The PDK used here is IHP SG13G2 with a modified .lib file: the timing, capacitance and power values were changed, while the .lef, .gds and wire RC files are unchanged. All results below are for the modified .lib, and differ from what the original PDK gives.

## src/rtl/pc_pkg.sv

```systemverilog
// Shared types and defaults for the fetch-stage program counter.
package pc_pkg;

    // Event selected for the current edge, resolved by priority in the top.
    typedef enum logic [2:0] {
        EV_HOLD,
        EV_INC,
        EV_BRANCH,
        EV_JUMP,
        EV_CALL,
        EV_RET,
        EV_CONFLICT
    } pc_event_e;

    // Default PC value after reset and after a return with an empty stack.
    localparam logic [31:0] PC_RESET_VEC_DEFAULT = 32'h0000_0000;

endpackage

```

## src/rtl/pc_ras_stack.sv

```systemverilog
// Circular return-address stack. A push while full overwrites the oldest
// entry and keeps the count saturated at DEPTH.
module pc_ras_stack
    import pc_pkg::*;
#(
    parameter int unsigned WIDTH = 32,
    parameter int unsigned DEPTH = 4
) (
    input  logic                           clk,
    input  logic                           reset_n,
    input  logic                           push,
    input  logic                           pop,
    input  logic [WIDTH-1:0]               push_data,
    output logic [WIDTH-1:0]               top_data,
    output logic [$clog2(DEPTH+1)-1:0]     count,
    output logic                           full,
    output logic                           empty
);

    localparam int unsigned PW = $clog2(DEPTH);
    localparam int unsigned CW = $clog2(DEPTH+1);

    logic [WIDTH-1:0] mem [DEPTH];
    logic [PW-1:0]    wr_ptr;   // slot the next push writes; top is wr_ptr-1
    logic             do_pop;

    assign full     = (count == CW'(DEPTH));
    assign empty    = (count == '0);
    assign do_pop   = pop && !empty && !push;
    assign top_data = mem[wr_ptr - PW'(1)];

    // Storage is not reset; contents are only read behind a non-zero count.
    always_ff @(posedge clk) begin
        if (push) begin
            mem[wr_ptr] <= push_data;
        end
    end

    // Pointer and occupancy; a full push wraps onto the oldest slot.
    always_ff @(posedge clk or negedge reset_n) begin
        if (!reset_n) begin
            wr_ptr <= '0;
            count  <= '0;
        end else if (push) begin
            wr_ptr <= wr_ptr + PW'(1);
            if (!full) begin
                count <= count + CW'(1);
            end
        end else if (do_pop) begin
            wr_ptr <= wr_ptr - PW'(1);
            count  <= count - CW'(1);
        end
    end

endmodule

```

## src/rtl/pc_ras_unit.sv

```systemverilog
// Fetch-stage program counter with branch, jump, call/return via a
// hardware return-address stack, stall, and sticky error flags.
module pc_ras_unit
    import pc_pkg::*;
#(
    parameter int unsigned     WIDTH     = 32,
    parameter int unsigned     STEP      = 1,
    parameter int unsigned     DEPTH     = 4,
    parameter logic [WIDTH-1:0] RESET_VEC = WIDTH'(PC_RESET_VEC_DEFAULT)
) (
    input  logic                       clk,
    input  logic                       reset_n,
    input  logic                       stall,
    input  logic                       inc,
    input  logic                       jump,
    input  logic                       call,
    input  logic                       ret,
    input  logic                       branch,
    input  logic [WIDTH-1:0]           target,
    input  logic [WIDTH-1:0]           offset,
    input  logic                       clr_err,
    output logic [WIDTH-1:0]           pc_out,
    output logic [$clog2(DEPTH+1)-1:0] ras_count,
    output logic                       ras_full,
    output logic                       ras_empty,
    output logic                       overflow,
    output logic                       underflow,
    output logic                       conflict
);

    localparam logic [WIDTH-1:0] STEP_V = WIDTH'(STEP);

    pc_event_e        ev;
    logic [WIDTH-1:0] pc_seq;
    logic [WIDTH-1:0] pc_next;
    logic [WIDTH-1:0] top_data;
    logic             push;
    logic             pop;
    logic             set_ov;
    logic             set_un;
    logic             set_cf;

    assign pc_seq = pc_out + STEP_V;

    // Priority encoder; a stalled cycle resolves to HOLD so nothing moves.
    always_comb begin
        ev = EV_HOLD;
        if (stall) begin
            ev = EV_HOLD;
        end else if ($countones({jump, call, ret, branch}) > 1) begin
            ev = EV_CONFLICT;
        end else if (ret) begin
            ev = EV_RET;
        end else if (call) begin
            ev = EV_CALL;
        end else if (jump) begin
            ev = EV_JUMP;
        end else if (branch) begin
            ev = EV_BRANCH;
        end else if (inc) begin
            ev = EV_INC;
        end
    end

    // Next-PC mux and stack/flag side effects of the selected event.
    always_comb begin
        pc_next = pc_out;
        push    = 1'b0;
        pop     = 1'b0;
        set_ov  = 1'b0;
        set_un  = 1'b0;
        set_cf  = 1'b0;
        case (ev)
            EV_CONFLICT: begin
                pc_next = pc_seq;
                set_cf  = 1'b1;
            end
            EV_RET: begin
                if (ras_empty) begin
                    pc_next = RESET_VEC;
                    set_un  = 1'b1;
                end else begin
                    pc_next = top_data;
                    pop     = 1'b1;
                end
            end
            EV_CALL: begin
                pc_next = target;
                push    = 1'b1;
                set_ov  = ras_full;
            end
            EV_JUMP:   pc_next = target;
            EV_BRANCH: pc_next = pc_out + offset;
            EV_INC:    pc_next = pc_seq;
            default:   pc_next = pc_out;
        endcase
    end

    pc_ras_stack #(
        .WIDTH (WIDTH),
        .DEPTH (DEPTH)
    ) u_stack (
        .clk       (clk),
        .reset_n   (reset_n),
        .push      (push),
        .pop       (pop),
        .push_data (pc_seq),
        .top_data  (top_data),
        .count     (ras_count),
        .full      (ras_full),
        .empty     (ras_empty)
    );

    // PC register.
    always_ff @(posedge clk or negedge reset_n) begin
        if (!reset_n) begin
            pc_out <= RESET_VEC;
        end else begin
            pc_out <= pc_next;
        end
    end

    // Sticky flags; a set in the same cycle as clr_err takes precedence.
    always_ff @(posedge clk or negedge reset_n) begin
        if (!reset_n) begin
            overflow  <= 1'b0;
            underflow <= 1'b0;
            conflict  <= 1'b0;
        end else if (!stall) begin
            overflow  <= set_ov | (overflow  & ~clr_err);
            underflow <= set_un | (underflow & ~clr_err);
            conflict  <= set_cf | (conflict  & ~clr_err);
        end
    end

endmodule

```

## config.mk

```make
export PLATFORM = ihp-sg13g2
export DESIGN_NAME = pc_ras_unit
export DESIGN_NICKNAME = d
export VERILOG_FILES = /design/src/rtl/pc_pkg.sv /design/src/rtl/pc_ras_stack.sv /design/src/rtl/pc_ras_unit.sv
export SDC_FILE = /design/constraint.sdc
export NUM_CORES = 1
export LEC_CHECK = 0
export ABC_CLOCK_PERIOD_IN_PS = 4440
export BUFFER_PORTS_ARGS = -buffer_cell sg13g2_buf_4
export CORE_UTILIZATION = 60
export DETAILED_ROUTE_END_ITERATION = 16
export GPL_TIMING_DRIVEN = 0
export HOLD_SLACK_MARGIN = 0.08
export LIB_FILES = /design/modified/sg13g2_stdcell_typ_1p20V_25C.lib
export PLACE_DENSITY = 0.91
export SLEW_MARGIN = 20
export SYNTH_ARGS = -nofsm -noshare
export SYNTH_HDL_FRONTEND = slang
export SYNTH_HIERARCHICAL = 1
export SYNTH_SLANG_ARGS = --single-unit
```

## constraint.sdc

```tcl
create_clock -name clk -period 4.44 [get_ports clk]
set_clock_uncertainty 0.1 [all_clocks]
set_input_delay 0.888 -clock clk [delete_from_list [all_inputs] [get_ports clk]]
set_output_delay 0.888 -clock clk [all_outputs]
set_load 0.02 [all_outputs]
```

## ihp-sg13g2_excerpts/config.mk

```make
# From ihp-sg13g2/config.mk (excerpt)
# A value set with ?= is a default, which the design's own settings replace.
export DONT_USE_CELLS += \
sg13g2_lgcp_1 \
sg13g2_sighold \
sg13g2_slgcp_1 \
sg13g2_dfrbp_2
export MIN_ROUTING_LAYER    ?= Metal2
export MAX_ROUTING_LAYER    ?= Metal5
```

## ihp-sg13g2_excerpts/tech.lef

```lef
# From ihp-sg13g2/lef/sg13g2_tech.lef (excerpt)
LAYER Metal2
  TYPE ROUTING ;
  DIRECTION VERTICAL ;
  PITCH 0.48 ;
  WIDTH 0.20 ;
END Metal2
LAYER Metal3
  TYPE ROUTING ;
  DIRECTION HORIZONTAL ;
  PITCH 0.42 ;
  WIDTH 0.20 ;
END Metal3
LAYER Metal4
  TYPE ROUTING ;
  DIRECTION VERTICAL ;
  PITCH 0.48 ;
  WIDTH 0.20 ;
END Metal4
LAYER Metal5
  TYPE ROUTING ;
  DIRECTION HORIZONTAL ;
  PITCH 0.42 ;
  WIDTH 0.20 ;
END Metal5
# From ihp-sg13g2/lef/sg13g2_stdcell.lef (excerpt)
SITE CoreSite
  CLASS CORE ;
  SIZE 0.48 BY 3.78 ;
END CoreSite
```

## ihp-sg13g2_excerpts/setRC.tcl

```tcl
# From ihp-sg13g2/setRC.tcl (excerpt)
# kohm/um and pF/um, for estimates until the routed wires are extracted.
set_layer_rc -layer Metal2 -resistance 2.53519E-03 -capacitance 1.69121E-04
set_layer_rc -layer Metal3 -resistance 1.54329E-03 -capacitance 1.82832E-04
set_layer_rc -layer Metal4 -resistance 6.31424E-04 -capacitance 1.66454E-04
set_layer_rc -layer Metal5 -resistance 6.84051E-04 -capacitance 8.57431E-05
set_wire_rc -signal -resistance 2.07259E-03 -capacitance 1.73072E-04
set_wire_rc -clock -resistance 2.48603E-03 -capacitance 1.44812E-04
```

## ihp-sg13g2_excerpts/modified/cells.lib

```liberty
/* modified .lib: these are not the original PDK's values */
/* An excerpt, not the whole library; the values are the modified ones that the flow read. Cells:
   for some kinds of gate, the type with the most instances after synthesis of run 1. Some cells of
   the worst setup path after layout of run 1 are included. Some of that path's arcs have their
   delay table, with only the index points near the path's slews and loads. Where several tables fit
   an arc's edges, the slowest sets its delay; tables that set no delay on this path are left out.
   The other tables are samples, cut to their first index points. Other cells, attributes and tables
   are omitted. */
/* /design/modified/sg13g2_stdcell_typ_1p20V_25C.lib (modified) */
library (sg13g2_stdcell_typ_1p20V_25C) {
  delay_model : table_lookup;
  capacitive_load_unit (1,pf);
  leakage_power_unit : "1pW";
  time_unit : "1ns";
  voltage_unit : "1V";
  nom_voltage : 1.2;
  power_lut_template (POWER_7x7ds1) {
    variable_1 : input_transition_time;
    variable_2 : total_output_net_capacitance;
  }
  lu_table_template (TIMING_DELAY_7x7ds1) {
    variable_1 : input_net_transition;
    variable_2 : total_output_net_capacitance;
  }
  power_lut_template (passive_POWER_7x1ds1) {
    variable_1 : input_transition_time;
  }
  cell (sg13g2_a21oi_1) {
    area : 9.072;
    cell_leakage_power : 57.2385;
    pin (Y) {
      direction : "output";
      function : "!((A1*A2)+B1)";
    }
    pin (A1) {
      direction : "input";
      capacitance : 0.00210974;
    }
    pin (A2) {
      direction : "input";
      capacitance : 0.00213464;
    }
    pin (B1) {
      direction : "input";
      capacitance : 0.0020148;
    }
  }
  cell (sg13g2_a221oi_1) {
    area : 14.5152;
    pin (Y) {
      direction : "output";
      function : "!((A1*A2)+(B1*B2)+C1)";
      timing () {
        related_pin : "B2";
        timing_sense : negative_unate;
        timing_type : combinational;
        when : "(A1 * !A2 * B1 * !C1)";
        cell_rise (TIMING_DELAY_7x7ds1) {
          index_1 ("0.0966, 0.174");
          index_2 ("0.001, 0.0234, 0.039");
          values ( \
            "0.126728, 0.313959, 0.441914", \
            "0.146465, 0.338837, 0.466947" \
          );
        }
      }
    }
    pin (A1) {
      direction : "input";
      capacitance : 0.00207658;
    }
    pin (A2) {
      direction : "input";
      capacitance : 0.00210173;
    }
    pin (B1) {
      direction : "input";
      capacitance : 0.00204717;
    }
    pin (B2) {
      direction : "input";
      capacitance : 0.00211441;
    }
    pin (C1) {
      direction : "input";
      capacitance : 0.00199913;
    }
  }
  cell (sg13g2_and2_1) {
    area : 9.072;
    cell_leakage_power : 53.6679;
    pin (X) {
      direction : "output";
      function : "(A*B)";
    }
    pin (A) {
      direction : "input";
      capacitance : 0.00241543;
    }
    pin (B) {
      direction : "input";
      capacitance : 0.00240931;
    }
  }
  cell (sg13g2_and4_1) {
    area : 14.5152;
    pin (X) {
      direction : "output";
      function : "(A*B*C*D)";
      timing () {
        related_pin : "B";
        timing_sense : positive_unate;
        timing_type : combinational;
        cell_rise (TIMING_DELAY_7x7ds1) {
          index_1 ("0.174, 0.3294, 0.6408");
          index_2 ("0.001, 0.0234, 0.039");
          values ( \
            "0.283479, 0.416866, 0.488495", \
            "0.340827, 0.478847, 0.551026", \
            "0.425205, 0.572579, 0.645446" \
          );
        }
      }
    }
    pin (A) {
      direction : "input";
      capacitance : 0.00225128;
    }
    pin (B) {
      direction : "input";
      capacitance : 0.002371;
    }
    pin (C) {
      direction : "input";
      capacitance : 0.00236663;
    }
    pin (D) {
      direction : "input";
      capacitance : 0.00237419;
    }
  }
  cell (sg13g2_buf_1) {
    area : 7.2576;
    cell_leakage_power : 44.1268;
    pin (X) {
      direction : "output";
      function : "A";
    }
    pin (A) {
      direction : "input";
      capacitance : 0.00151647;
    }
  }
  cell (sg13g2_buf_8) {
    area : 23.5872;
    pin (X) {
      direction : "output";
      function : "A";
      timing () {
        related_pin : "A";
        timing_sense : positive_unate;
        timing_type : combinational;
        cell_rise (TIMING_DELAY_7x7ds1) {
          index_1 ("0.0186, 0.0966");
          index_2 ("0.001, 0.1872");
          values ( \
            "0.0731902, 0.168611", \
            "0.122719, 0.21968" \
          );
        }
      }
    }
    pin (A) {
      direction : "input";
      capacitance : 0.00573907;
    }
  }
  cell (sg13g2_dfrbpq_1) {
    area : 48.9888;
    cell_leakage_power : 250.153;
    pin (Q) {
      direction : "output";
      function : "IQ";
      timing () {
        related_pin : "CLK";
        timing_sense : non_unate;
        timing_type : rising_edge;
        cell_rise (TIMING_DELAY_7x7ds1) {
          index_1 ("0.0186, 0.0966");
          index_2 ("0.001, 0.0234, 0.039");
          values ( \
            "0.137555, 0.194969, 0.233087", \
            "0.170617, 0.228538, 0.266758" \
          );
        }
      }
    }
    pin (CLK) {
      direction : "input";
      capacitance : 0.00202187;
      internal_power () {
        rise_power (passive_POWER_7x1ds1) {
          index_1 ("0.0186, 0.0966, 0.174");
          values ( \
            "0.00673855, 0.0065029, 0.00651901" \
          );
        }
      }
    }
    pin (D) {
      direction : "input";
      capacitance : 0.00103632;
    }
    pin (RESET_B) {
      direction : "input";
      capacitance : 0.00371326;
    }
    ff (IQ,IQN) {
      clear : "RESET_B'";
      clocked_on : "CLK";
      next_state : "D";
    }
  }
  cell (sg13g2_inv_1) {
    area : 5.4432;
    cell_leakage_power : 23.9412;
    pin (Y) {
      direction : "output";
      function : "!(A)";
      timing () {
        related_pin : "A";
        timing_sense : negative_unate;
        timing_type : combinational;
        cell_rise (TIMING_DELAY_7x7ds1) {
          index_1 ("0.0186, 0.0966, 0.174");
          index_2 ("0.001, 0.0234, 0.039");
          values ( \
            "0.024472, 0.101027, 0.152483", \
            "0.0474017, 0.151581, 0.205087", \
            "0.0588566, 0.191626, 0.251372" \
          );
        }
      }
    }
    pin (A) {
      direction : "input";
      capacitance : 0.0026954;
    }
  }
  cell (sg13g2_mux2_1) {
    area : 18.144;
    cell_leakage_power : 184.754;
    pin (X) {
      direction : "output";
      function : "(!S*A0)+(S*A1)";
      timing () {
        related_pin : "A0";
        timing_sense : positive_unate;
        timing_type : combinational;
        cell_rise (TIMING_DELAY_7x7ds1) {
          index_1 ("0.0186, 0.0966, 0.174");
          index_2 ("0.001, 0.0234");
          values ( \
            "0.0940926, 0.1782", \
            "0.136389, 0.220893", \
            "0.165171, 0.250739" \
          );
        }
      }
      internal_power () {
        related_pin : "S";
        rise_power (POWER_7x7ds1) {
          index_1 ("0.0186, 0.0966");
          index_2 ("0.001, 0.0234");
          values ( \
            "0.00499222, 0.00520155", \
            "0.00494199, 0.0051407" \
          );
        }
      }
    }
    pin (A0) {
      direction : "input";
      capacitance : 0.00233566;
    }
    pin (A1) {
      direction : "input";
      capacitance : 0.00242307;
    }
    pin (S) {
      direction : "input";
      capacitance : 0.00424226;
    }
  }
  cell (sg13g2_nand2_1) {
    area : 7.2576;
    cell_leakage_power : 56.0595;
    pin (Y) {
      direction : "output";
      function : "!(A*B)";
    }
    pin (A) {
      direction : "input";
      capacitance : 0.00193357;
    }
    pin (B) {
      direction : "input";
      capacitance : 0.00199534;
    }
  }
  cell (sg13g2_nand3_1) {
    area : 9.072;
    pin (Y) {
      direction : "output";
      function : "!(A*B*C)";
      timing () {
        related_pin : "C";
        timing_sense : negative_unate;
        timing_type : combinational;
        cell_fall (TIMING_DELAY_7x7ds1) {
          index_1 ("0.0186, 0.0966, 0.174");
          index_2 ("0.001, 0.0234");
          values ( \
            "0.0834406, 0.281069", \
            "0.121024, 0.326694", \
            "0.145838, 0.365267" \
          );
        }
      }
    }
    pin (A) {
      direction : "input";
      capacitance : 0.00192945;
    }
    pin (B) {
      direction : "input";
      capacitance : 0.00201636;
    }
    pin (C) {
      direction : "input";
      capacitance : 0.00199604;
    }
  }
  cell (sg13g2_nor2_1) {
    area : 7.2576;
    cell_leakage_power : 33.1694;
    pin (Y) {
      direction : "output";
      function : "!(A+B)";
    }
    pin (A) {
      direction : "input";
      capacitance : 0.00249336;
    }
    pin (B) {
      direction : "input";
      capacitance : 0.00239363;
    }
  }
  cell (sg13g2_nor4_2) {
    area : 21.7728;
    pin (Y) {
      direction : "output";
      function : "!(A+B+C+D)";
      timing () {
        related_pin : "D";
        timing_sense : negative_unate;
        timing_type : combinational;
        cell_rise (TIMING_DELAY_7x7ds1) {
          index_1 ("0.0186, 0.0966");
          index_2 ("0.001, 0.0468");
          values ( \
            "0.0990028, 0.540463", \
            "0.137594, 0.581194" \
          );
        }
      }
    }
    pin (A) {
      direction : "input";
      capacitance : 0.00472228;
    }
    pin (B) {
      direction : "input";
      capacitance : 0.00468807;
    }
    pin (C) {
      direction : "input";
      capacitance : 0.00465109;
    }
    pin (D) {
      direction : "input";
      capacitance : 0.00453786;
    }
  }
  cell (sg13g2_o21ai_1) {
    area : 9.072;
    cell_leakage_power : 64.5864;
    pin (Y) {
      direction : "output";
      function : "!((A1+A2)*B1)";
      timing () {
        related_pin : "A1";
        timing_sense : negative_unate;
        timing_type : combinational;
        cell_rise (TIMING_DELAY_7x7ds1) {
          index_1 ("0.0186, 0.0966");
          index_2 ("0.001, 0.0234, 0.039");
          values ( \
            "0.0922413, 0.308605, 0.456758", \
            "0.131581, 0.353324, 0.501867" \
          );
        }
      }
    }
    pin (A1) {
      direction : "input";
      capacitance : 0.00242752;
    }
    pin (A2) {
      direction : "input";
      capacitance : 0.00240523;
    }
    pin (B1) {
      direction : "input";
      capacitance : 0.00231093;
    }
  }
  cell (sg13g2_or2_1) {
    area : 9.072;
    cell_leakage_power : 55.1496;
    pin (X) {
      direction : "output";
      function : "(A+B)";
      timing () {
        related_pin : "A";
        timing_sense : positive_unate;
        timing_type : combinational;
        cell_rise (TIMING_DELAY_7x7ds1) {
          index_1 ("0.0186, 0.0966");
          index_2 ("0.001, 0.0234, 0.039");
          values ( \
            "0.049039, 0.106437, 0.144223", \
            "0.0813714, 0.139224, 0.177057" \
          );
        }
      }
    }
    pin (A) {
      direction : "input";
      capacitance : 0.001975;
    }
    pin (B) {
      direction : "input";
      capacitance : 0.0018377;
    }
  }
  cell (sg13g2_tiehi) {
    area : 7.2576;
    cell_leakage_power : 28.4524;
    pin (L_HI) {
      direction : "output";
      function : "1";
    }
  }
  cell (sg13g2_xnor2_1) {
    area : 14.5152;
    cell_leakage_power : 109.07;
    pin (Y) {
      direction : "output";
      function : "!(A^B)";
      timing () {
        related_pin : "A";
        timing_sense : positive_unate;
        timing_type : combinational;
        when : "B";
        cell_fall (TIMING_DELAY_7x7ds1) {
          index_1 ("0.0966, 0.174");
          index_2 ("0.001, 0.0234");
          values ( \
            "0.157966, 0.301467", \
            "0.192658, 0.336866" \
          );
        }
      }
      internal_power () {
        related_pin : "B";
        rise_power (POWER_7x7ds1) {
          index_1 ("0.0186, 0.0966");
          index_2 ("0.001, 0.0234");
          values ( \
            "0.00413642, 0.00411923", \
            "0.00396108, 0.00404306" \
          );
        }
      }
    }
    pin (A) {
      direction : "input";
      capacitance : 0.00432878;
    }
    pin (B) {
      direction : "input";
      capacitance : 0.003918;
    }
  }
}
```

The following results are with the modified .lib, not the original.
Cells and area after synthesis of run 1, for the excerpt's cell types
{ "synth_cell_usage": {"columns": ["cell_type", "count", "area_um2"], "rows": [
  ["dfrbpq_1", 168, 8230.1],
  ["mux2_1", 131, 2376.9],
  ["o21ai_1", 72, 653.2],
  ["nor2_1", 70, 508.0],
  ["xnor2_1", 69, 1001.5],
  ["buf_1", 66, 479.0],
  ["a21oi_1", 65, 589.7],
  ["nand2_1", 62, 450.0],
  ["inv_1", 47, 255.8],
  ["a221oi_1", 46, 667.7],
  ["nand3_1", 18, 163.3],
  ["and2_1", 12, 108.9],
  ["or2_1", 12, 108.9],
  ["buf_8", 6, 141.5],
  ["nor4_2", 3, 65.3],
  ["and4_1", 3, 43.5],
  ["tiehi", 1, 7.3],
  ["other types (20)", 195, 3553.5],
  ["all cells", 1046, 19404.1]
]} }

Slew, load and delay along the final worst setup path of run 1
Extracted parasitics: loads include the wires, and delays are computed at the effective capacitance, not at the whole load.
{ "layout_launch": {"path_kind": "register to register", "launch_clock_arrival_ns": 0.4478} }
{ "layout_path_arcs": {"columns": ["cell_type", "pins", "edges", "input_wire_delay_ns", "input_transition_ns", "load_pF", "cell_delay_ns"], "rows": [
  ["dfrbpq_1", "CLK->Q", "rise->rise", 0.0000, 0.0369, 0.0143, 0.1793],
  ["buf_8", "A->X", "rise->rise", 0.0003, 0.0584, 0.0131, 0.1048],
  ["buf_2", "A->X", "rise->rise", 0.0000, 0.0287, 0.0425, 0.1627],
  ["nand4_1", "B->Y", "rise->fall", 0.0010, 0.1246, 0.0110, 0.2743],
  ["buf_4", "A->X", "fall->fall", 0.0002, 0.2303, 0.0275, 0.2055],
  ["nor4_2", "D->Y", "fall->rise", 0.0003, 0.0554, 0.0197, 0.2976],
  ["and4_1", "B->X", "rise->rise", 0.0004, 0.3592, 0.0117, 0.4150],
  ["nand3_1", "C->Y", "rise->fall", 0.0001, 0.1188, 0.0135, 0.2449],
  ["nor4_2", "C->Y", "fall->rise", 0.0001, 0.2277, 0.0078, 0.2906],
  ["nand4_1", "B->Y", "rise->fall", 0.0001, 0.2309, 0.0079, 0.2752],
  ["buf_4", "A->X", "fall->fall", 0.0002, 0.2046, 0.0178, 0.1884],
  ["nor4_2", "D->Y", "fall->rise", 0.0002, 0.0463, 0.0064, 0.1646],
  ["buf_2", "A->X", "rise->rise", 0.0001, 0.2149, 0.0162, 0.1982],
  ["and2_2", "A->X", "rise->rise", 0.0004, 0.0652, 0.0114, 0.1908],
  ["buf_1", "A->X", "rise->rise", 0.0001, 0.0667, 0.0061, 0.1118],
  ["nand3_1", "C->Y", "rise->fall", 0.0001, 0.0466, 0.0092, 0.1704],
  ["xnor2_1", "A->Y", "fall->fall", 0.0001, 0.1459, 0.0077, 0.2234],
  ["a221oi_1", "B2->Y", "fall->rise", 0.0001, 0.1086, 0.0102, 0.2068],
  ["a21o_1", "A2->X", "rise->rise", 0.0001, 0.1807, 0.0078, 0.1541],
  ["a21oi_1", "B1->Y", "rise->fall", 0.0001, 0.0479, 0.0018, 0.0303]
]} }
{ "layout_path_end": {"arrival_time_ns": 4.5403, "t_required_ns": 4.6746, "path_slack_ns": 0.1343} }

The following results are with the modified .lib, not the original.
==> metrics.json, run 1 <==
{
  "run_status": "finished with violations",
  "failing_checks": "fanout limit",
  "viasPerCell": 7.14,
  "die_x_um": 215,
  "timing.reg2reg.setup_slack_ps": 130,
  "p_per_area_nw_per_um2": 208,
  "worst_ir_drop_vdd_mv": 2.46,
  "design.core.area_um2": 31900,
  "place_inst": 1320,
  "portion_of_the_post_synthesis_area_used_by_sequential_elements_pct": 42.4,
  "worstSkewPairLatency_ps": 450,
  "total_drc_errors_in_the_routed_layout": 0,
  "synth.distinct_cells": 37,
  "power_frac_clock_pct": 28.0,
  "final-hold-violation-count": 0,
  "synth_area_um2": 19400,
  "length_in_cells_of_the_worst_reg_to_reg_path": 19,
  "min_path_type": "flop to flop",
  "fraction_of_layout_instances_using_a_drive_strength_above_1_pct": 14.5,
  "p_sw_share_pct": 32.3,
  "layout_commonest_cell": "sg13g2_dfrbpq_1",
  "grt_pass1_wl_um": 75600,
  "top_level_ports": 113,
  "yosysWarningCount": 4,
  "ant_nets": 0,
  "postSynthRegisterBits": 168,
  "final_area_um2": 23800,
  "reported_leakage_power_nw": 359,
  "drv.max_cap_violation_count": 0,
  "maxClockFrequency_mhz": 232,
  "holdBufCountCts": 0,
  "drv_slew": 0,
  "regToRegEndpoint": "pc_out[31]",
  "relSlewSlack_pct": 59.6,
  "numClockSinks": 168,
  "n_antenna_cell": 0,
  "power.share.sequential_pct": 39.2,
  "cts_made_buffers": 49,
  "syn-mean-instance-area_um2": 18.6,
  "final.fill_count": 1204,
  "setup-violations-final": 0,
  "cts_tree": "done",
  "power.net_switching_w": 0.00160,
  "placement.cell_area_um2": 22100,
  "comb_power_share_pct": 32.8,
  "start_util_pct": 60.8,
  "period_share_pct": 97.0,
  "post-route-min-period_ps": 4310,
  "avgRoutedWirePerCell_um": 37.2,
  "path_class": "flop to flop",
  "clk_pin_slew_worst_paths_ps": 40,
  "p_total_w": 0.00494,
  "dp_hpwl_um": 35700,
  "rr_startpoint": "pc_out[0]",
  "synth_cells": 1046,
  "crit_end": "pc_out[31]",
  "numPortBuffers": 93,
  "final_cell_count_no_fill": 1391,
  "area_enclosed_by_the_die_boundary_um2": 46200,
  "layout-area-overhead-vs-synth_pct": 22.4,
  "worstSetupStartpoint": "pc_out[0]",
  "end_kind": "flop",
  "grt_pass1_vias": 9760,
  "drv_fanout": 1,
  "final_cell_mix": "168 x sg13g2_dfrbpq_1, 131 x sg13g2_mux2_1, 130 x sg13g2_buf_1, 128 x sg13g2_tiehi, 102 x sg13g2_buf_4",
  "worst-endpoint-arrival_ps": 4540,
  "worst_hold_path.num_cells": 2,
  "nNetsFinal": 1458,
  "track_usage_pct": 14.7,
  "grt_start_max_net_pins": 17,
  "timing.critical_path.fanout_max": 8,
  "grt_antenna_before_repair": 0,
  "worst-slew-pin-transition_ps": 1010,
  "num_tap_cells": 0,
  "cell_row_count": 47,
  "global_route.overflow_total": 0,
  "vias": 9933,
  "worstPathRequired_ps": 4670,
  "finalSetupTns_ps": 0,
  "floorplan.die.height_um": 215,
  "clockBufferDepth": 3,
  "worst_setup_path_start_kind": "flop",
  "internal_power_w": 0.00335,
  "drt_first_iter_violations": 815,
  "dominantRegCellSynth": "sg13g2_dfrbpq_1",
  "firstDrtPassIters": 4,
  "cts_root_buffer": "sg13g2_buf_8",
  "htree_num_levels": 5,
  "final_wirelength_um": 51700,
  "gp_congestion": 0.468
}
[synthesized netlist by cell type (2+ instances only)]
| master | instances | area, µm² |
|---|---|---|
| sg13g2_dfrbpq_1 | 168 | 8230 |
| sg13g2_mux2_1 | 131 | 2380 |
| sg13g2_o21ai_1 | 72 | 653 |
| sg13g2_nor2_1 | 70 | 508 |
| sg13g2_xnor2_1 | 69 | 1000 |
| sg13g2_buf_1 | 66 | 479 |
| sg13g2_a21oi_1 | 65 | 590 |
| sg13g2_nand2_1 | 62 | 450 |
| sg13g2_inv_1 | 47 | 256 |
| sg13g2_a221oi_1 | 46 | 668 |
| sg13g2_mux4_1 | 32 | 1220 |
| sg13g2_a22oi_1 | 25 | 271 |
| sg13g2_nand3_1 | 18 | 163 |
| sg13g2_nor3_1 | 17 | 154 |
| sg13g2_a21o_1 | 16 | 203 |
| sg13g2_nand2b_1 | 16 | 145 |
| sg13g2_buf_16 | 15 | 680 |
| sg13g2_and2_1 | 12 | 109 |
| sg13g2_or2_1 | 12 | 109 |
| sg13g2_nand4_1 | 11 | 120 |
| sg13g2_nor2b_1 | 11 | 99.8 |
| sg13g2_xor2_1 | 11 | 160 |
| sg13g2_buf_2 | 9 | 81.6 |
| sg13g2_buf_4 | 9 | 131 |
| sg13g2_buf_8 | 6 | 142 |
| sg13g2_nor4_1 | 6 | 65.3 |
| sg13g2_and3_1 | 5 | 63.5 |
| sg13g2_or3_1 | 5 | 63.5 |
| sg13g2_and4_1 | 3 | 43.5 |
| sg13g2_nor4_2 | 3 | 65.3 |
| sg13g2_nor3_2 | 2 | 32.7 |
[routing by layer]
layer   vias up  track usage, %  wire, µm
Metal4       34            3.69      6570
Metal5        -               0       202
Metal2     4709            35.8     24100
Metal3      743            21.3     20900
Metal1     4447               -         -
[power groups by stage]
stage,clock [W],sequential [W],combinational (W)
floorplan,0,0.00189,0.000942
global placement,0,0.00187,0.00139
detailed placement,0,0.00191,0.00149
CTS,0.00137,0.00193,0.00157
global route,0.00144,0.00196,0.00173
finish,0.00138,0.00194,0.00162
[worst min-delay path by stage]
stage,from,endpoint
CTS,underflow,underflow
global route,underflow,underflow
global placement,underflow,underflow
detailed placement,underflow,underflow
finish,underflow,underflow
floorplan,u_stack/mem[3][22],u_stack/mem[3][22]
[worst max-delay path, stage by stage, from the launching register on]
cell and delay [ps]:
sg13g2_dfrbpq_1 180, sg13g2_buf_8 100, sg13g2_buf_2 160, sg13g2_nand4_1 270
sg13g2_buf_4 210, sg13g2_nor4_2 300, sg13g2_and4_1 420, sg13g2_nand3_1 240
sg13g2_nor4_2 290, sg13g2_nand4_1 280, sg13g2_buf_4 190, sg13g2_nor4_2 160
sg13g2_buf_2 200, sg13g2_and2_2 190, sg13g2_buf_1 110, sg13g2_nand3_1 170
sg13g2_xnor2_1 220, sg13g2_a221oi_1 210, sg13g2_a21o_1 150, sg13g2_a21oi_1 30
[layout make-up]
type / instances / area (µm²) / share of cell area [%]
timing repair buffer: 161 / 1850 / 7.79
buffer: 105 / 1510 / 6.37
sequential: 168 / 8230 / 34.6
multi-input combinational: 723 / 9370 / 39.5
clock buffer: 57 / 1580 / 6.64
tie: 128 / 929 / 3.91
inverter: 49 / 281 / 1.18
[sequential cells by signal, indices dropped and copies added, names as in the netlist]
register,cells
u_stack/mem,128
pc_out,32
u_stack/count,3
u_stack/wr_ptr,2
conflict,1
overflow,1
underflow,1
[cell families after synthesis]
| logic type | count (synthesis) | share of synthesized area (%) |
|---|---|---|
| flip-flops | 168 | 42.4 |
| XOR/XNOR | 80 | 5.98 |
| AND/OR/NAND/NOR | 256 | 11.5 |
| buffers and inverters | 154 | 9.25 |
| other | 1 | 0.0374 |
| multiplexers | 163 | 18.5 |
| AO/OA/AOI/OAI | 224 | 12.3 |
[what timing repair did]
action	CTS	global route
resized for setup	0	1
setup buffers	2	12
endpoints found under the setup margin	13	22
pin swaps	3	8
gates cloned	0	0
[stage by stage]
stage          hold WS, ps  utilization [%]  setup slack (ps)
6_report               173             74.5               134
5_1_grt                188             74.5             -22.9
4_1_cts                170             74.2              2.58
3_5_place_dp           162             69.2             -82.9
3_3_place_gp           159             68.0               266
2_1_floorplan          189                -               897
(Power assumes the default switching activity.)
==> run 2, diff against run 1 <==
--- a/config.mk
+++ b/config.mk
@@ -7,7 +7,9 @@
 export LEC_CHECK = 0
 export ABC_CLOCK_PERIOD_IN_PS = 4440
 export BUFFER_PORTS_ARGS = -buffer_cell sg13g2_buf_4
-export CORE_UTILIZATION = 60
+export CELL_PAD_IN_SITES_DETAIL_PLACEMENT = 1
+export CELL_PAD_IN_SITES_GLOBAL_PLACEMENT = 2
+export CORE_UTILIZATION = 42
 export DETAILED_ROUTE_END_ITERATION = 16
 export GPL_TIMING_DRIVEN = 0
 export HOLD_SLACK_MARGIN = 0.08
The following results are with the modified .lib, not the original.
==> metrics.json, run 2 (synthesized netlist as in run 1, its figures left out) <==
{
  "grt_start_max_net_pins": {"value": 17, "change": "unchanged"},
  "global_route.overflow_total": {"value": 0, "change": "unchanged"},
  "drv_fanout": {"value": 1, "change": "unchanged"},
  "relSlewSlack": {"value": 51.8, "unit": "%", "change": "-7.7 points"},
  "numPortBuffers": {"value": 93, "change": "unchanged"},
  "failing_checks": "fanout limit",
  "layout_commonest_cell": "sg13g2_dfrbpq_1",
  "design.core.area": {"value": 45400, "unit": "µm²", "change": "+42%"},
  "post-route-min-period": {"value": 4100, "unit": "ps", "change": "-209 ps"},
  "firstDrtPassIters": {"value": 4, "change": "unchanged"},
  "timing.critical_path.fanout_max": {"value": 6, "change": "-2"},
  "avgRoutedWirePerCell": {"value": 37.0, "unit": "µm", "change": "-0.60%"},
  "floorplan.die.height": {"value": 250, "unit": "µm", "change": "+16%"},
  "post-route-util": {"value": 52.2, "unit": "%", "change": "-22 points"},
  "drv.max_cap_violation_count": {"value": 0, "change": "unchanged"},
  "numClockSinks": {"value": 168, "change": "unchanged"},
  "largest_register_ff_count": {"value": 128, "change": "unchanged"},
  "layout-area-overhead-vs-synth_pct": 22.2,
  "drv_slew": {"value": 0, "change": "unchanged"},
  "period_share": {"value": 92.3, "unit": "%", "change": "-4.7 points"},
  "largestRegisters": "u_stack/mem (128), pc_out (32), u_stack/count (3)",
  "area_enclosed_by_the_die_boundary": {"value": 62500, "unit": "µm²", "change": "+35%"},
  "slowest_delay": {"value": 350, "unit": "ps", "change": "-70 ps"},
  "final_wirelength": {"value": 51200, "unit": "µm", "change": "-1.1%"},
  "worst_ir_drop_vdd": {"value": 3.01, "unit": "mV", "change": "+22%"},
  "clk_pin_slew_worst_paths": {"value": 40, "unit": "ps", "change": "about the same"},
  "final.fill_count": {"value": 2952, "change": "+150%"},
  "final-hold-violation-count": {"value": 0, "change": "unchanged"},
  "vias": {"value": 8877, "change": "-11%"},
  "setup-violations-final": {"value": 0, "change": "unchanged"},
  "viasPerCell": {"value": 6.41, "change": "-10%"},
  "final_cell_mix": "168 x sg13g2_dfrbpq_1, 131 x sg13g2_mux2_1, 128 x sg13g2_tiehi, 125 x sg13g2_buf_1, 102 x sg13g2_buf_4",
  "start_util": {"value": 42.7, "unit": "%", "change": "-18 points"},
  "min_path_type": "flop to flop",
  "clockBufferDepth": {"value": 3, "change": "unchanged"},
  "htree_num_levels": {"value": 5, "change": "unchanged"},
  "maxClockFrequency": {"value": 244, "unit": "MHz", "change": "+5.1%"},
  "worst_setup_path_start_kind": "input port",
  "dp_hpwl": {"value": 39800, "unit": "µm", "change": "+11%"},
  "fraction_of_layout_instances_using_a_drive_strength_above_1": {"value": 14.5, "unit": "%", "change": "about the same"},
  "reported_leakage_power": {"value": 686, "unit": "nW", "change": "+91%"},
  "cell_row_count": {"value": 56, "change": "+19%"},
  "cts_tree": "done",
  "grt_antenna_before_repair": {"value": 0, "change": "unchanged"},
  "drt_first_iter_violations": {"value": 487, "change": "-40%"},
  "end_kind": "flop",
  "grt_pass1_wl": {"value": 75300, "unit": "µm", "change": "-0.40%"},
  "run_status": "finished with violations",
  "gp_congestion": {"value": 0.494, "change": "+5.5%"},
  "worst-endpoint-arrival": {"value": 4320, "unit": "ps", "change": "-220 ps"},
  "critical_path.slowest_cell": "sg13g2_nor3_1",
  "worst-slew-pin-transition": {"value": 1210, "unit": "ps", "change": "+194 ps"},
  "total_drc_errors_in_the_routed_layout": {"value": 0, "change": "unchanged"},
  "worstPathRequired": {"value": 4660, "unit": "ps", "change": "about the same"},
  "track_usage": {"value": 10.8, "unit": "%", "change": "-3.9 points"},
  "nNetsFinal": {"value": 1451, "change": "-0.48%"},
  "n_antenna_cell": {"value": 0, "change": "unchanged"},
  "path_class": "input port to flop",
  "num_tap_cells": {"value": 0, "change": "unchanged"},
  "hold_slack": {"value": 174, "unit": "ps", "change": "+0.889 ps"},
  "worstSkewPairLatency": {"value": 440, "unit": "ps", "change": "about the same"},
  "ant_nets": {"value": 0, "change": "unchanged"},
  "top_level_ports": {"value": 113, "change": "unchanged"},
  "p_per_area": {"value": 203, "unit": "nW/µm²", "change": "-2.7%"},
  "cts_made_buffers": {"value": 49, "change": "unchanged"},
  "timing.critical_path.cells": "buf_1, xnor2_1, nor3_1, nand4_1, nor4_2, buf_2, a221oi_1, o21ai_1, buf_1, nand4_1, nand4_1, nand3_1, buf_1, a221oi_1, xor2_1, o21ai_1, a22oi_1",
  "largest_register": "u_stack/mem",
  "cts_root_buffer": "sg13g2_buf_8",
  "die_x": {"value": 250, "unit": "µm", "change": "+16%"},
  "grt_pass1_vias": {"value": 9524, "change": "-2.4%"}
}
-- run 2: final cells by class --
cell class                 count  area (µm²)  area share, %
multi-input combinational    723        9380           39.6
sequential                   168        8230           34.7
timing repair buffer         154        1800           7.58
clock buffer                  57        1580           6.65
buffer                       105        1510           6.38
tie                          128         929           3.92
inverter                      49         281           1.19
-- run 2: worst paths after layout --
check                      slack, ps  cells after the start    endpoint        from
setup / recovery                 340                     17  pc_out[30]  offset[16]
max in group asynchronous       2680                      4  pc_out[10]     reset_n
setup reg to reg                 360                     17  pc_out[31]   pc_out[1]
hold / removal                   170                      1    conflict    conflict
hold reg to reg                  170                      1    conflict    conflict
min in group asynchronous        800                      2  pc_out[21]     reset_n
-- run 2: repair_timing --
action	CTS	global route
gates resized for setup	1	0
pin swaps	1	3
setup endpoints to repair	3	4
hold buffers	0	0
setup buffers	2	5
-- run 2: power by group --
part           internal, W  switching, W
Sequential         0.00171      0.000188
Clock             0.000946      0.000431
Combinational     0.000684      0.000843
-- run 2: per-layer routing --
layer / wire, µm / track usage, %
Metal5: 0 / 0
Metal3: 23000 / 17.5
Metal4: 1130 / 0.257
Metal2: 27000 / 26.3
-- run 2: critical path, delay by kind of cell --
kind,cells,cell delay (ps)
AOI/OAI and AO/OA,5,710
buffers and inverters,4,770
and+or+nand+nor,6,1550
xor gates and xnor gates,2,400
-- run 2: metrics by stage --
step	setup slack [ps]	power [W]	cell area, µm²	setup TNS (ps)	std cells
after global placement	-328	0.00329	21700	-1060	1266
final	344	0.00480	23700	0	1384
after CTS	152	0.00479	23700	0	1379
after floorplan	897	0.00283	20300	0	1173
after detailed placement	-501	0.00340	22100	-2140	1320
after global routing	-0.868	0.00506	23700	-0.868	1384
==> run 3, diff against run 2 <==
--- a/config.mk
+++ b/config.mk
@@ -6,11 +6,11 @@
 export NUM_CORES = 1
 export LEC_CHECK = 0
 export ABC_CLOCK_PERIOD_IN_PS = 4440
-export BUFFER_PORTS_ARGS = -buffer_cell sg13g2_buf_4
-export CELL_PAD_IN_SITES_DETAIL_PLACEMENT = 1
-export CELL_PAD_IN_SITES_GLOBAL_PLACEMENT = 2
-export CORE_UTILIZATION = 42
+export CELL_PAD_IN_SITES_DETAIL_PLACEMENT = 0
+export CELL_PAD_IN_SITES_GLOBAL_PLACEMENT = 1
+export CORE_UTILIZATION = 52
 export DETAILED_ROUTE_END_ITERATION = 16
+export DONT_BUFFER_PORTS = 1
 export GPL_TIMING_DRIVEN = 0
 export HOLD_SLACK_MARGIN = 0.08
 export LIB_FILES = /design/modified/sg13g2_stdcell_typ_1p20V_25C.lib
The following results are with the modified .lib, not the original.
==> metrics.json, run 3 (synthesized netlist as in run 1, its figures left out) <==
{
  "internal_power": {"value": 0.00325, "unit": "W", "change": "-2.6%"},
  "power.share.sequential": {"value": 42.3, "unit": "%", "change": "+2.8 points"},
  "grt_pass1_vias": {"value": 8742, "change": "-8.2%"},
  "maxClockFrequency": {"value": 239, "unit": "MHz", "change": "-2.0%"},
  "worst_ir_drop_vdd": {"value": 2.17, "unit": "mV", "change": "-28%"},
  "timing.critical_path.fanout_max": {"value": 8, "change": "+2"},
  "die_x": {"value": 228, "unit": "µm", "change": "-8.7%"},
  "drt_first_iter_violations": {"value": 461, "change": "-5.3%"},
  "placement.cell_area": {"value": 20700, "unit": "µm²", "change": "-6.3%"},
  "firstDrtPassIters": {"value": 5, "change": "+1"},
  "worst_setup_path_start_kind": "flop",
  "power_frac_clock": {"value": 29.4, "unit": "%", "change": "+0.7 points"},
  "grt_pass1_wl": {"value": 66600, "unit": "µm", "change": "-12%"},
  "power.net_switching": {"value": 0.00138, "unit": "W", "change": "-5.8%"},
  "p_total": {"value": 0.00463, "unit": "W", "change": "-3.6%"},
  "cts_tree": "done",
  "avgRoutedWirePerCell": {"value": 34.8, "unit": "µm", "change": "-5.9%"},
  "min_path_type": "flop to flop",
  "ant_nets": {"value": 0, "change": "unchanged"},
  "cp_num_buf_inv": {"value": 6, "change": "+2"},
  "area_enclosed_by_the_die_boundary": {"value": 52100, "unit": "µm²", "change": "-17%"},
  "slowest_delay": {"value": 360, "unit": "ps", "change": "about the same"},
  "area_occupied_by_multi_input_gates": {"value": 9380, "unit": "µm²", "change": "unchanged"},
  "viasPerCell": {"value": 6.60, "change": "+2.9%"},
  "cts_made_buffers": {"value": 49, "change": "unchanged"},
  "relSlewSlack": {"value": 55.4, "unit": "%", "change": "+3.6 points"},
  "routedLengthmetal2": {"value": 22600, "unit": "µm", "change": "-16%"},
  "total_drc_errors_in_the_routed_layout": {"value": 0, "change": "unchanged"},
  "worst-slew-pin-transition": {"value": 1120, "unit": "ps", "change": "-89.5 ps"},
  "start_util": {"value": 53.3, "unit": "%", "change": "+11 points"},
  "vias": {"value": 8544, "change": "-3.8%"},
  "post-route-min-period": {"value": 4180, "unit": "ps", "change": "+85.7 ps"},
  "grt_antenna_before_repair": {"value": 0, "change": "unchanged"},
  "design.core.area": {"value": 36400, "unit": "µm²", "change": "-20%"},
  "largestRegisters": "u_stack/mem (128), pc_out (32), u_stack/count (3)",
  "worstPathRequired": {"value": 4690, "unit": "ps", "change": "+30 ps"},
  "timing.final.ws_setup": {"value": 258, "unit": "ps", "change": "-85.7 ps"},
  "layout-area-overhead-vs-synth_pct": 15.4,
  "setup-violations-final": {"value": 0, "change": "unchanged"},
  "final_area": {"value": 22400, "unit": "µm²", "change": "-5.6%"},
  "worst_hold_path.num_cells": {"value": 1, "change": "unchanged"},
  "p_per_area": {"value": 207, "unit": "nW/µm²", "change": "+2.1%"},
  "period_share": {"value": 94.2, "unit": "%", "change": "+1.9 points"},
  "cpMostUsedCell": "sg13g2_nor4_2",
  "dp_hpwl": {"value": 34900, "unit": "µm", "change": "-12%"},
  "numPortBuffers": {"value": 0, "change": "-100%"},
  "numClockSinks": {"value": 168, "change": "unchanged"},
  "topRoutingLayerUsed": "Metal4",
  "rsz0062_at_grt": "false",
  "fraction_of_layout_instances_using_a_drive_strength_above_1": {"value": 8.35, "unit": "%", "change": "-6.1 points"},
  "p_sw_share": {"value": 29.8, "unit": "%", "change": "-0.69 points"},
  "clockBufferDepth": {"value": 3, "change": "unchanged"},
  "drv_slew": {"value": 0, "change": "unchanged"},
  "cell_row_count": {"value": 50, "change": "-11%"},
  "detailroute.wirelength.metal3": {"value": 21000, "unit": "µm", "change": "-9.0%"},
  "num_tap_cells": {"value": 0, "change": "unchanged"},
  "critical_path.slowest_cell": "sg13g2_and4_1",
  "drv.max_cap_violation_count": {"value": 0, "change": "unchanged"},
  "top_level_ports": {"value": 113, "change": "unchanged"},
  "worst-endpoint-arrival": {"value": 4430, "unit": "ps", "change": "+110 ps"},
  "global_route.overflow_total": {"value": 0, "change": "unchanged"},
  "layout_commonest_cell": "sg13g2_dfrbpq_1",
  "final_wirelength": {"value": 45000, "unit": "µm", "change": "-12%"},
  "floorplan.die.height": {"value": 228, "unit": "µm", "change": "-8.7%"},
  "largest_register_ff_count": {"value": 128, "change": "unchanged"},
  "post-route-util": {"value": 61.5, "unit": "%", "change": "+9.3 points"},
  "n_antenna_cell": {"value": 0, "change": "unchanged"},
  "largest_register": "u_stack/mem",
  "path_class": "flop to flop",
  "length_in_cells_of_the_worst_reg_to_reg_path": {"value": 18, "change": "+1"},
  "finalSetupTns": {"value": 0, "unit": "ps", "change": "unchanged"},
  "clk_pin_slew_worst_paths": {"value": 40, "unit": "ps", "change": "about the same"},
  "detailedPlace.worstSlack": {"value": -305, "unit": "ps", "change": "+196 ps"},
  "timing.critical_path.cells": "buf_8, buf_2, nand4_1, buf_4, nor4_2, and4_1, nand3_1, nor4_2, buf_2, nand4_1, buf_4, nor4_2, and2_2, nand3_1, xnor2_1, a221oi_1, buf_1, a21oi_1",
  "grt_start_max_net_pins": {"value": 41, "change": "+24"},
  "nNetsFinal": {"value": 1361, "change": "-6.2%"},
  "final-hold-violation-count": {"value": 0, "change": "unchanged"},
  "cts_root_buffer": "sg13g2_buf_8",
  "failing_checks": "fanout limit",
  "end_kind": "flop",
  "holdBufCountCts": {"value": 0, "change": "unchanged"},
  "comb_power_share": {"value": 28.3, "unit": "%", "change": "-3.5 points"},
  "run_status": "finished with violations",
  "drv_fanout": {"value": 1, "change": "unchanged"},
  "register_area": {"value": 8230, "unit": "µm²", "change": "about the same"},
  "htree_num_levels": {"value": 5, "change": "unchanged"},
  "final.fill_count": {"value": 1796, "change": "-39%"},
  "final_cell_mix": "167 x sg13g2_dfrbpq_1, 131 x sg13g2_mux2_1, 128 x sg13g2_buf_1, 128 x sg13g2_tiehi, 72 x sg13g2_o21ai_1",
  "worstSkewPairLatency": {"value": 450, "unit": "ps", "change": "about the same"},
  "gp_congestion": {"value": 0.506, "change": "+2.5%"},
  "track_usage": {"value": 11.5, "unit": "%", "change": "+0.67 points"},
  "route.metal4.wl": {"value": 1430, "unit": "µm", "change": "+27%"},
  "critical_path.top_delay_family": "simple AND/OR/NAND/NOR gates",
  "crit_cells": {"value": 18, "change": "+1"},
  "reported_leakage_power": {"value": 512, "unit": "nW", "change": "-25%"}
}
==> run 3: changes by cell type in the layout (fill, tap and decap cells not counted) <==
cell	previous run	this run
sg13g2_dfrbpq_1	168	167
sg13g2_dfrbpq_2	0	1
sg13g2_buf_1	125	128
sg13g2_buf_4	102	9
==> run 3: power groups by stage <==
stage / Combinational (W) / Sequential [W] / Clock [W]
after floorplan: 0.000942 / 0.00189 / 0
after global placement: 0.00119 / 0.00195 / 0
after detailed placement: 0.00126 / 0.00197 / 0
after CTS: 0.00128 / 0.00196 / 0.00136
after global routing: 0.00144 / 0.00200 / 0.00144
final: 0.00131 / 0.00196 / 0.00136
==> run 3: final timing paths <==
path                                   start           endpoint  slack [ps]
min                        u_stack/mem[1][8]  u_stack/mem[1][8]         210
max reg2reg                        pc_out[0]         pc_out[31]         260
min in group asynchronous            reset_n         pc_out[29]         430
max                                pc_out[0]         pc_out[31]         260
max in group asynchronous            reset_n         pc_out[12]        3780
min reg2reg                u_stack/mem[1][8]  u_stack/mem[1][8]         210
==> run 3: per-layer routing <==
layer,vias up,track usage [%]
Metal1,4248,-
Metal2,4085,27.5
Metal3,211,19.2
Metal4,0,0
Metal5,-,0
==> run 3: what timing repair did <==
item / in CTS / in global routing
pin swaps: 4 / 8
setup buffers: 4 / 13
setup endpoints to repair: 9 / 6
gates resized for setup: 0 / 3
==> run 3: final cells by class <==
cell class | count | share of cell area, %
plain buffers | 105 | 6.76
tie cells | 128 | 4.15
clock buffers | 57 | 7.04
flip-flops and latches | 168 | 36.8
repair buffers | 64 | 2.09
multi-input cells | 723 | 41.9
inverters | 49 | 1.26
==> run 3: per-stage QoR <==
stage / cells / hold slack (ps)
after floorplan: 1173 / 189
after global placement: 1173 / 200
after detailed placement: 1220 / 203
after CTS: 1281 / 211
after global routing: 1294 / 216
final: 1294 / 210
